<file path="src/rtl/demux1to4_reg32_if.sv">
// Producer-side bus of the 1-to-4 holding-register demux: write/release controls in,
// four slot registers and their status out.
interface demux1to4_reg32_if #(
    parameter int WIDTH = 32
);
    logic             WrEn;
    logic             AutoInc;
    logic [1:0]       sel;
    logic [WIDTH-1:0] DataIn;
    logic [3:0]       Clr;
    logic [WIDTH-1:0] DataOut1;
    logic [WIDTH-1:0] DataOut2;
    logic [WIDTH-1:0] DataOut3;
    logic [WIDTH-1:0] DataOut4;
    logic [3:0]       Valid;
    logic [1:0]       WrPtr;
    logic             Full;
    logic             Overrun;

    modport master (
        output WrEn, AutoInc, sel, DataIn, Clr,
        input  DataOut1, DataOut2, DataOut3, DataOut4, Valid, WrPtr, Full, Overrun
    );

    modport slave (
        input  WrEn, AutoInc, sel, DataIn, Clr,
        output DataOut1, DataOut2, DataOut3, DataOut4, Valid, WrPtr, Full, Overrun
    );
endinterface

</file>
<file path="src/rtl/demux1to4_reg32.sv">
// Steers one shared result bus into one of four holding registers, chosen by an explicit
// select or a round-robin pointer, with per-slot occupancy, release and a sticky overrun flag.
module demux1to4_reg32 #(
    parameter int WIDTH = 32
) (
    input  logic                  CLK,
    input  logic                  Reset,
    demux1to4_reg32_if.slave      bus
);
    logic [WIDTH-1:0] r_data [4];
    logic [3:0]       r_valid;
    logic [1:0]       r_wr_ptr;
    logic             r_overrun;

    logic [1:0]       w_target;
    logic [3:0]       w_wr_onehot;
    logic             w_overwrite;

    // Destination slot and its one-hot write enable, from pre-edge values.
    always_comb begin
        w_target    = 2'd0;
        w_wr_onehot = 4'b0000;
        if (bus.AutoInc) begin
            w_target = r_wr_ptr;
        end else begin
            w_target = bus.sel;
        end
        if (bus.WrEn) begin
            case (w_target)
                2'd0:    w_wr_onehot = 4'b0001;
                2'd1:    w_wr_onehot = 4'b0010;
                2'd2:    w_wr_onehot = 4'b0100;
                2'd3:    w_wr_onehot = 4'b1000;
                default: w_wr_onehot = 4'b0000;
            endcase
        end else begin
            w_wr_onehot = 4'b0000;
        end
    end

    // A slot released on the same edge it is rewritten is not an overrun.
    assign w_overwrite = bus.WrEn & r_valid[w_target] & ~bus.Clr[w_target];

    // Slot data, occupancy, pointer and overrun state.
    always_ff @(posedge CLK) begin
        if (!Reset) begin
            for (int i = 0; i < 4; i++) begin
                r_data[i] <= {WIDTH{1'b0}};
            end
            r_valid   <= 4'b0000;
            r_wr_ptr  <= 2'd0;
            r_overrun <= 1'b0;
        end else begin
            for (int i = 0; i < 4; i++) begin
                if (w_wr_onehot[i]) begin
                    r_data[i] <= bus.DataIn;
                end else begin
                    r_data[i] <= r_data[i];
                end
            end
            // Write wins over release on the same slot.
            r_valid <= (r_valid & ~bus.Clr) | w_wr_onehot;
            if (bus.WrEn && bus.AutoInc) begin
                r_wr_ptr <= r_wr_ptr + 2'd1;
            end else begin
                r_wr_ptr <= r_wr_ptr;
            end
            if (w_overwrite) begin
                r_overrun <= 1'b1;
            end else begin
                r_overrun <= r_overrun;
            end
        end
    end

    assign bus.DataOut1 = r_data[0];
    assign bus.DataOut2 = r_data[1];
    assign bus.DataOut3 = r_data[2];
    assign bus.DataOut4 = r_data[3];
    assign bus.Valid    = r_valid;
    assign bus.WrPtr    = r_wr_ptr;
    assign bus.Full     = &r_valid;
    assign bus.Overrun  = r_overrun;
endmodule

</file>
<file path="src/flat_wrapper.sv">
// flat-port wrapper written by rule: the top's interface ports become plain ports
module demux1to4_reg32_flat 
#(
    parameter int WIDTH = 32
)
  (CLK, Reset, bus_WrEn, bus_AutoInc, bus_sel, bus_DataIn, bus_Clr, bus_DataOut1, bus_DataOut2, bus_DataOut3, bus_DataOut4, bus_Valid, bus_WrPtr, bus_Full, bus_Overrun);
  demux1to4_reg32_if #(.WIDTH(WIDTH)) bus_i ();
  input  logic CLK;
  input  logic Reset;
  input wire logic [$bits(bus_i.WrEn)-1:0] bus_WrEn;
  input wire logic [$bits(bus_i.AutoInc)-1:0] bus_AutoInc;
  input wire logic [$bits(bus_i.sel)-1:0] bus_sel;
  input wire logic [$bits(bus_i.DataIn)-1:0] bus_DataIn;
  input wire logic [$bits(bus_i.Clr)-1:0] bus_Clr;
  output wire logic [$bits(bus_i.DataOut1)-1:0] bus_DataOut1;
  output wire logic [$bits(bus_i.DataOut2)-1:0] bus_DataOut2;
  output wire logic [$bits(bus_i.DataOut3)-1:0] bus_DataOut3;
  output wire logic [$bits(bus_i.DataOut4)-1:0] bus_DataOut4;
  output wire logic [$bits(bus_i.Valid)-1:0] bus_Valid;
  output wire logic [$bits(bus_i.WrPtr)-1:0] bus_WrPtr;
  output wire logic [$bits(bus_i.Full)-1:0] bus_Full;
  output wire logic [$bits(bus_i.Overrun)-1:0] bus_Overrun;
  assign bus_i.WrEn = bus_WrEn;
  assign bus_i.AutoInc = bus_AutoInc;
  assign bus_i.sel = bus_sel;
  assign bus_i.DataIn = bus_DataIn;
  assign bus_i.Clr = bus_Clr;
  assign bus_DataOut1 = bus_i.DataOut1;
  assign bus_DataOut2 = bus_i.DataOut2;
  assign bus_DataOut3 = bus_i.DataOut3;
  assign bus_DataOut4 = bus_i.DataOut4;
  assign bus_Valid = bus_i.Valid;
  assign bus_WrPtr = bus_i.WrPtr;
  assign bus_Full = bus_i.Full;
  assign bus_Overrun = bus_i.Overrun;
  demux1to4_reg32 #(.WIDTH(WIDTH)) u_core (.CLK(CLK), .Reset(Reset), .bus(bus_i));
endmodule
</file>
<file path="config.mk">
export PLATFORM = asap7
export DESIGN_NAME = demux1to4_reg32_flat
export DESIGN_NICKNAME = d
export VERILOG_FILES = /design/src/rtl/demux1to4_reg32_if.sv /design/src/rtl/demux1to4_reg32.sv /design/src/flat_wrapper.sv
export SDC_FILE = /design/constraint.sdc
export NUM_CORES = 1
export LEC_CHECK = 0
export ABC_AREA = 1
export BUFFER_PORTS_ARGS = -buffer_cell BUFx2_ASAP7_75t_R
export CAP_MARGIN = 20
export CORE_MARGIN = 1
export CORE_UTILIZATION = 39
export CORNER = BC
export CTS_CLUSTER_DIAMETER = 25
export DETAILED_ROUTE_END_ITERATION = 10
export SLEW_MARGIN = 40
export SYNTH_ARGS = -nofsm -noshare
export SYNTH_HDL_FRONTEND = slang
export SYNTH_SLANG_ARGS = --single-unit
</file>
<file path="constraint.sdc">
# times in ps, capacitances in fF
create_clock -name CLK -period 236 [get_ports CLK]
set_clock_uncertainty 10 [all_clocks]
set_input_delay 23.6 -clock CLK [delete_from_list [all_inputs] [get_ports CLK]]
set_output_delay 23.6 -clock CLK [all_outputs]
set_load 0.5 [all_outputs]
</file>
==> results of run 1 <==
cells in the final DEF (no fill, tap or decap), drive strengths merged:
| cell type | netlist | routed |
|---|---|---|
| OA21 | 3 | 3 |
| AND4 | 1 | 1 |
| OAI21 | 72 | 72 |
| AO21 | 65 | 65 |
| NAND2 | 39 | 39 |
| AND2 | 35 | 35 |
| INV | 140 | 149 |
| AOI21 | 5 | 5 |
| AND3 | 2 | 2 |
| BUF | 34 | 298 |
| NAND3 | 33 | 33 |
| NOR2 | 73 | 73 |
| DFFHQN | 135 | 135 |
| OR2 | 3 | 3 |
routing by layer:
metal	global-route usage, %	share of wire, %	vias to the layer above
M3	17.4	48	298
M4	3.44	8.9	104
M2	18.9	39	3069
M7	0	0	-
M5	2.92	4.6	0
M6	0	0	0
M1	-	-	2460
cells in the mapped netlist (5+ instances only):
master | instances | area (um^2)
BUFx6f | 5 | 0.729
AO21x1 | 65 | 5.69
NAND3x1 | 33 | 5.29
AND2x2 | 34 | 2.97
NOR2x1 | 73 | 6.39
AOI21x1 | 5 | 0.583
BUFx2 | 23 | 1.68
DFFHQNx1 | 135 | 39.4
NAND2x1 | 39 | 3.41
OAI21x1 | 72 | 8.40
INVx1 | 138 | 6.04
BUFx3 | 6 | 0.525
worst register-to-register path, stage by stage (launching register included):
cell and delay, ps:
DFFHQNx1 43, NAND2x1 13, NAND3x1 28, INVx2 13, BUFx6f 21, NAND3x1 80
OAI21x1 12
worst paths after layout:
kind	startpoint	endpoint	depth (start not counted)	slack, ps
worst max-delay path	u_core.bus.WrPtr[1]	u_core.r_data[3][24]	6	11
worst min-delay path	bus_sel[1]	u_core.bus.Overrun	7	3
worst max register to register	u_core.bus.WrPtr[1]	u_core.r_data[3][24]	6	11
worst min register to register	u_core.r_data[3][9]	u_core.r_data[3][9]	1	25
registers in the layout, summed over array words and instances, names as in the netlist:
signal	cells
u_core.bus.Overrun	1
u_core.bus.Valid	4
u_core.bus.WrPtr	2
u_core.r_data	128
cells by family (layout without fill, tap and decap cells):
kind of cell | Yosys count | in the layout
buffers and inverters | 174 | 447
AOI/OAI and AO/OA | 145 | 145
and+or+nand+nor | 186 | 186
DFF | 135 | 135
cell type report:
class	instances	area (um^2)	share of cell area, %
well taps	106	3.09	2.85
inverters	140	6.15	5.67
clock inverters	9	0.714	0.659
multi-input cells	331	33.8	31.1
flip-flops and latches	135	39.4	36.3
clock buffers	22	4.78	4.41
repair buffers	276	20.6	19.0
report_power, final:
group | internal, mW | switching, mW | leakage [nW] | total (mW)
clock | 0.594 | 0.369 | 5.13 | 0.963
sequential | 0.940 | 0.0430 | 21.9 | 0.983
combinational | 0.158 | 0.169 | 38.7 | 0.327
total | 1.69 | 0.580 | 65.7 | 2.27
through the flow:
step,instances,instance area (um^2),hold WS [ps]
after floorplan,640,82.2,24.1
after global placement,905,96.9,24.9
after detailed placement,905,96.9,25.0
after CTS,1019,108,1.43
after global routing,1019,108,2.03
final,1019,108,3.30
repair_timing:
item                      in CTS  in global routing
hold endpoints to repair     135                  0
setup buffers                  0                  0
hold buffers                  83                  0
==> reports/summary.txt, run 1 <==
die area: 273 um^2
XOR/XNOR Fraction of Synth Area: 0%
element type at the critical path end: flip-flop
final hold vios: 0
FFs w/ async S/R, synth: 0%
status: complete, no violations
class of the worst hold path: in -> reg
main combinational cell family by area after synthesis: simple AND/OR/NAND/NOR gates
Residual DRC: 0
DR WL M3: 898 um
Final WS setup: 11.4 ps
crit share post-route: 95.2%
hpwl dp: 1410 um
core footprint: 207 um^2
Util after Layout: 52.4%
I/O pin cnt: 178
pin count of the biggest net entering global routing: 33
DP Worst Slack: 20.8 ps
Worst path max stage delay: 43 ps
synthesized-area fraction occupied by adder cells: 0%
Worst-path clk slew: 12 ps
Overall Power: 2.27 mW
Crit-path slowest cell: DFFHQNx1
Critical Path, Cell by Cell: NAND2x1 -> NAND3x1 -> INVx2 -> BUFx6f -> NAND3x1 -> OAI21x1
Finish-stage setup viols: 0
RSZ-0062 raised after global routing: no
clock latency at the later pin of the worst-skew pair: 61 ps
max-cap violations: 0
vias in the first global route: 6,028
Mapped Cells: 640
WP data required: 283 ps
clk sinks: 135
H-tree levels: 4
die height: 16.5 um
complex-gate fraction of the synthesized area: 18.2%
max-slew violation total from the final report: 0
layout cell share with drive strength beyond 1: 38.4%
number of buffers created by CTS: 17
routed len/inst: 1.85 um
Area Overhead vs Synth: 32.0%
filler cell count: 1,057
yosys warns: 1
post-synthesis sequential area ratio: 47.9%
syn_nets: 682
GRT Total Usage: 8.71%
Simple-Gate Fraction of Synth Area: 22.8%
M4 wire len: 168 um
CP Launch Type: flip-flop
drt total wl: 1890 um
via density per instance: 5.82
post_cts resized: 0
Initial Util: 39.7%
grt ovf: 0
Yosys reg bits: 135
Distinct cells, synth: 18
Final GP Congestion: 0.542
first-pass GRT wire length: 2970 um
Leak Pwr: 65.7 nW
Worst Tran Pin Value: 149 ps
worst vdd ir: 6.26 mV
Rel. slew slack: 53.4%
I/O Buffers: 177
Vias: 5,931
Final #Nets: 943
main flop type after synthesis: DFFHQNx1
drt initial violations: 150
Setup Crit Path Kind: reg -> reg
Post-Syn Area per Cell: 0.128 um^2
Crit Path Max Fanout: 32
Period minus WS final: 225 ps
1st-pass router iterations: 3
CP most frequent cell: NAND3x1
Clock Path Buffers: 2
CTS tree: built
ANT nets after route: 0
fmax: 4.45 GHz
Root Buffer Master: BUFx4
WL M2: 733 um
Mapped Area: 82.2 um^2
power per cell area: 21,000 nW/um^2
delay-heaviest family, CP: simple AND/OR/NAND/NOR gates
Worst Path Arrival: 272 ps
critical path buffer and inverter count: 2
Antenna Cells: 0
Die W: 16.5 um
# rows: 53
Setup TNS: 0 ps
Note: power is estimated with default switching activity, not from simulation.
==> run 2, diff against run 1 <==
--- a/config.mk
+++ b/config.mk
@@ -9,10 +9,11 @@
 export BUFFER_PORTS_ARGS = -buffer_cell BUFx2_ASAP7_75t_R
 export CAP_MARGIN = 20
 export CORE_MARGIN = 1
-export CORE_UTILIZATION = 39
+export CORE_UTILIZATION = 41
 export CORNER = BC
 export CTS_CLUSTER_DIAMETER = 25
 export DETAILED_ROUTE_END_ITERATION = 10
+export PLACE_DENSITY = 0.66
 export SLEW_MARGIN = 40
 export SYNTH_ARGS = -nofsm -noshare
 export SYNTH_HDL_FRONTEND = slang
==> run 2 against run 1 <==
Non-clock buffer count shrank 2; sequential share of layout area grew 0.21 points; critical endpoint is now u_core.r_data[3][28]; total power shrank 3.0%; clock power shrank 7.1%; flip-flop and latch count is the same; via count grew 2.5%; die area shrank 4.3%; critical path depth is the same; cell count shrank 0.49%; worst hold slack is essentially flat; core utilization grew 2.1 points.
==> reports/summary.txt, run 2 (synthesis results as in run 1) <==
register area: 39.4 um^2 (unchanged)
Die W: 16.2 um (-2.2%)
Vias: 6,078 (+2.5%)
core footprint: 198 um^2 (-4.4%)
footprint of the multi-input gates: 33.8 um^2 (unchanged)
Critical Path, Cell by Cell: NAND2x1 -> NAND3x1 -> INVx2 -> BUFx6f -> NAND3x1 -> OAI21x1
Area Overhead vs Synth: 31.2%
Clock Path Buffers: 2 (unchanged)
status: complete, no violations
Crit Path Max Fanout: 32 (unchanged)
worst vdd ir: 6.41 mV (+2.5%)
WL M2: 719 um (-1.9%)
Overall Power: 2.21 mW (-3.0%)
Worst Path Arrival: 260 ps (-12 ps)
number of buffers created by CTS: 17 (unchanged)
hpwl dp: 1390 um (-1.2%)
CP Launch Type: flip-flop
Finish-stage setup viols: 0 (unchanged)
WP data required: 283 ps (about the same)
Final #Nets: 941 (-0.21%)
# rows: 52 (-1.9%)
commonest non-fill, non-tap cells in the layout: BUFx2 (265), INVx1 (138), DFFHQNx1 (135)
Non-Filler Instances: 1,014 (-0.49%)
crit share post-route: 90.2% (-4.9 points)
drt total wl: 1890 um (+0.27%)
filler cell count: 1,054 (-0.28%)
max-cap violations: 0 (unchanged)
Leak Pwr: 65.1 nW (-0.96%)
class of the worst hold path: in -> reg
layout cell share with drive strength beyond 1: 38.2% (-0.20 points)
slack of the worst reg-to-reg path: 23 ps (+12 ps)
Period minus WS final: 213 ps (-11.6 ps)
Hold Path Depth: 7 (unchanged)
grt ovf: 0 (unchanged)
drt initial violations: 118 (-21%)
fmax: 4.70 GHz (+5.5%)
Worst path max stage delay: 43 ps (about the same)
# Post-CTS Setup Buffers: 0 (unchanged)
end of the worst register-to-register path: u_core.r_data[3][28]
vias in the first global route: 6,003 (-0.41%)
R2R depth: 6 (unchanged)
via density per instance: 5.99 (+3.0%)
Root Buffer Master: BUFx4
pin count of the biggest net entering global routing: 46 (+39%)
Setup TNS: 0 ps (unchanged)
DR WL M3: 887 um (-1.2%)
r2r startpoint: u_core.bus.WrPtr[1]
CP most frequent cell: NAND3x1
I/O Buffers: 177 (unchanged)
Largest register FFs: 128 (unchanged)
Rel. slew slack: 59.6% (+6.2 points)
Initial Util: 41.5% (+1.8 points)
clock latency at the later pin of the worst-skew pair: 61 ps (about the same)
GRT Total Usage: 8.95% (+0.24 points)
Crit-path slowest cell: DFFHQNx1
CTS tree: built
routed len/inst: 1.86 um (+0.76%)
first-pass GRT wire length: 2990 um (+0.74%)
most common cell after layout, fill and taps aside: BUFx2
H-tree levels: 4 (unchanged)
1st-pass router iterations: 3 (unchanged)
RSZ-0062 raised after global routing: no
critical path buffer and inverter count: 2 (unchanged)
ANT nets after route: 0 (unchanged)
Final GP Congestion: 0.552 (+1.8%)
Worst Tran Pin Value: 129 ps (-19.8 ps)
hold_sp: bus_sel[1]
M4 wire len: 198 um (+18%)
max-slew violation total from the final report: 0 (unchanged)
Antenna Cells: 0 (unchanged)
delay-heaviest family, CP: simple AND/OR/NAND/NOR gates
power per cell area: 20,400 nW/um^2 (-2.4%)
die area: 261 um^2 (-4.3%)
clk sinks: 135 (unchanged)
Worst Hold Path EP: u_core.bus.Overrun
die height: 16.2 um (-2.2%)
I/O pin cnt: 178 (unchanged)
Residual DRC: 0 (unchanged)
final hold vios: 0 (unchanged)
Biggest register: u_core.r_data
element type at the critical path end: flip-flop
placed cell count: 900 (-0.55%)
Worst-path clk slew: 11 ps (about the same)
Setup Crit Path Kind: reg -> reg
==> run 2: repair_timing <==
item                                   CTS  global route
hold buffers                            84             0
endpoints found under the hold margin  135             0
gates resized for setup                  0             0
==> run 2: power breakdown <==
part,total (mW),switching (mW),internal (mW)
combinational,0.326,0.169,0.157
clock,0.895,0.329,0.566
sequential,0.984,0.0428,0.941
==> run 2: stage by stage <==
| stage | worst slack, ps | util, % | hold WS (ps) | instance area [um^2] |
|---|---|---|---|---|
| 6_report | 23.0 | 54.5 | 3.31 | 108 |
| 5_1_grt | 22.7 | 54.5 | 3.12 | 108 |
| 4_1_cts | 37.7 | 54.5 | 1.60 | 108 |
| 3_5_place_dp | 22.5 | 48.9 | 25.0 | 96.7 |
| 3_3_place_gp | 28.0 | 48.9 | 24.9 | 96.7 |
| 2_1_floorplan | 48.5 | - | 24.1 | 82.2 |
==> run 2: area by class of cell <==
cell class / instances / area share, %
flip-flops and latches: 135 / 36.5
multi-input cells: 331 / 31.3
repair buffers: 274 / 19.0
inverters: 140 / 5.71
clock buffers: 30 / 4.69
well taps: 104 / 2.81
==> run 2: worst max path at each step <==
stage | from | end | slack (ps) | cells after the start
after floorplan | u_core.bus.WrPtr[1] | u_core.r_data[3][10] | 48 | 7
after global placement | bus_AutoInc | u_core.r_data[1][6] | 28 | 8
final | u_core.bus.WrPtr[1] | u_core.r_data[3][28] | 23 | 6
after detailed placement | bus_AutoInc | u_core.r_data[1][6] | 23 | 8
after global routing | u_core.bus.WrPtr[1] | u_core.r_data[3][28] | 23 | 6
after CTS | u_core.bus.WrPtr[0] | u_core.r_data[1][7] | 38 | 7
==> run 2: tightest hold or removal path: cells and delay by family <==
family,cells,cell delay (ps)
buffers and inverters,2,25
AOI/OAI and AO/OA,4,28
and+or+nand+nor,1,7
==> run 2: layer usage <==
metal  GRT usage [%]  vias up  part of all wire [%]
M4              3.80      106                    10
M6                 0        0                     0
M3              17.8      365                    47
M7                 0        -                     0
M1                 -     2455                     -
M5              3.20        0                   4.5
M2              19.0     3152                    38
==> run 3, diff against run 2 <==
--- a/config.mk
+++ b/config.mk
@@ -8,7 +8,7 @@
 export ABC_AREA = 1
 export BUFFER_PORTS_ARGS = -buffer_cell BUFx2_ASAP7_75t_R
 export CAP_MARGIN = 20
-export CORE_MARGIN = 1
+export CORE_MARGIN = 0.5
 export CORE_UTILIZATION = 41
 export CORNER = BC
 export CTS_CLUSTER_DIAMETER = 25
==> run 3 against run 2 <==
Clock-buffer cell count down 3; cell count up 0.59%; sequential share of layout area down 0.64 points; fmax up 4.8%; critical path depth up 1; cell area up 1.8%; worst hold slack better by 1.3 ps; critical endpoint is now u_core.r_data[3][4].
==> reports/summary.txt, run 3 (synthesis results as in run 1) <==
# Post-CTS Setup Buffers: 0 (unchanged)
Finish-stage setup viols: 0 (unchanged)
I/O Buffers: 177 (unchanged)
Worst-path clk slew: 13 ps (+2 ps)
filler cell count: 1,033 (-2.0%)
clk sinks: 135 (unchanged)
CTS tree: built
commonest non-fill, non-tap cells in the layout: BUFx2 (267), INVx1 (138), DFFHQNx1 (135)
I/O pin cnt: 178 (unchanged)
Area Overhead vs Synth: 33.6%
Biggest register: u_core.r_data
clock latency at the later pin of the worst-skew pair: 61 ps (about the same)
register area: 39.4 um^2 (unchanged)
Hold Path Depth: 5 (-2)
internal power: 1.86 mW (+11%)
R2R depth: 7 (+1)
Psw: 0.580 mW (+7.4%)
layout cell share with drive strength beyond 1: 38.6% (+0.40 points)
CP Launch Type: flip-flop
Final GP Congestion: 0.555 (+0.65%)
number of buffers created by CTS: 17 (unchanged)
placed cell areas: 96.7 um^2 (about the same)
H-tree levels: 4 (unchanged)
Largest register FFs: 128 (unchanged)
max-cap violations: 0 (unchanged)
DR WL M3: 866 um (-2.4%)
Die W: 15.2 um (-6.2%)
Setup Crit Path Kind: reg -> reg
GRT Total Usage: 9.89% (+0.94 points)
crit share post-route: 86.1% (-4.1 points)
WP data required: 276 ps (-7 ps)
Final #Nets: 945 (+0.43%)
grt ovf: 0 (unchanged)
drt total wl: 1820 um (-4.0%)
Gate power share: 13.4% (-1.4 points)
Period minus WS final: 203 ps (-9.71 ps)
Leak Pwr: 67.1 nW (+3.2%)
worst vdd ir: 6.20 mV (-3.2%)
Vias: 6,138 (+0.99%)
final hold vios: 0 (unchanged)
Setup TNS: 0 ps (unchanged)
Worst Path Arrival: 243 ps (-17 ps)
routed len/inst: 1.78 um (-4.5%)
Sequential Power Share: 40.4% (-4.2 points)
1st-pass router iterations: 3 (unchanged)
RSZ-0062 raised after global routing: no
WL M2: 726 um (+0.97%)
status: complete, no violations
final instance area: 110 um^2 (+1.8%)
Net Sw Frac: 23.8% (-0.69 points)
vias in the first global route: 6,020 (+0.28%)
footprint of the multi-input gates: 33.8 um^2 (unchanged)
fmax: 4.92 GHz (+4.8%)
clock power share: 46.2% (+5.6 points)
pin count of the biggest net entering global routing: 47 (+2.2%)
via density per instance: 6.02 (+0.39%)
Crit Path Max Fanout: 19 (-41%)
Rel. slew slack: 73.9% (+14 points)
Residual DRC: 0 (unchanged)
core footprint: 198 um^2 (unchanged)
Antenna Cells: 0 (unchanged)
# rows: 52 (unchanged)
class of the worst hold path: in -> reg
die area: 230 um^2 (-12%)
Initial Util: 41.5% (unchanged)
first-pass GRT wire length: 2860 um (-4.3%)
M4 wire len: 160 um (-19%)
die height: 15.2 um (-6.2%)
element type at the critical path end: flip-flop
hpwl dp: 1300 um (-6.6%)
max-slew violation total from the final report: 0 (unchanged)
power per cell area: 22,200 nW/um^2 (+8.5%)
ANT nets after route: 0 (unchanged)
drt initial violations: 91 (-23%)
Clock Path Buffers: 2 (unchanged)
most common cell after layout, fill and taps aside: BUFx2
Root Buffer Master: BUFx4
Worst Tran Pin Value: 83.5 ps (-45.7 ps)
## run 3: cell type report
class,count,share of cell area [%]
Clock inverter,5,0.359
Multi-Input combinational cell,331,30.8
Inverter,140,5.60
Sequential cell,135,35.9
Tap cell,104,2.76
Clock buffer,27,5.66
Timing Repair Buffer,278,19.0
## run 3: worst max-delay path: stages (launching register included)
cell and delay [ps]:
DFFHQNx1 43, NAND2x1 13, NAND3x1 28, INVx2 12, NAND2x1 14, NAND2x1 22
BUFx6f 29, OAI21x1 13
## run 3: power by group through the flow
| stage | logic, mW | registers, mW | clock network [mW] |
|---|---|---|---|
| after global placement | 0.292 | 1.01 | 0 |
| after CTS | 0.327 | 0.984 | 1.13 |
| after floorplan | 0.202 | 1.00 | 0 |
| final | 0.327 | 0.984 | 1.13 |
| after global routing | 0.343 | 0.986 | 1.16 |
| after detailed placement | 0.295 | 1.01 | 0 |
## run 3: per-layer routing
metal	part of all wire (%)	vias up	track usage, %
M3	48	329	19.3
M4	8.8	107	3.54
M7	0	-	0
M2	40	3237	22.6
M6	0	0	0
M5	3.4	0	2.96
M1	-	2465	-
## run 3: worst paths after layout
check,from,endpoint,slack (ps)
max,u_core.bus.WrPtr[1],u_core.r_data[3][4],33
max reg2reg,u_core.bus.WrPtr[1],u_core.r_data[3][4],33
min,bus_DataIn[26],u_core.r_data[1][26],5
min reg2reg,u_core.r_data[2][5],u_core.r_data[2][5],25
## run 3: what timing repair did
action | 4_1_cts | 5_1_grt
hold buffers | 89 | 0
resized for setup | 0 | 0
hold endpoints to repair | 135 | 0
## run 3: through the flow
step | std cells | hold slack [ps] | total power, mW | setup WS, ps | utilization [%]
4_1_cts | 1020 | 4.13 | 2.44 | 35.3 | 55.5
3_3_place_gp | 899 | 24.9 | 1.30 | 30.0 | 48.9
3_5_place_dp | 899 | 25.0 | 1.30 | 23.8 | 48.9
6_report | 1020 | 4.64 | 2.44 | 32.8 | 55.5
5_1_grt | 1020 | 1.42 | 2.49 | 27.8 | 55.5
2_1_floorplan | 640 | 24.1 | 1.20 | 48.5 | -
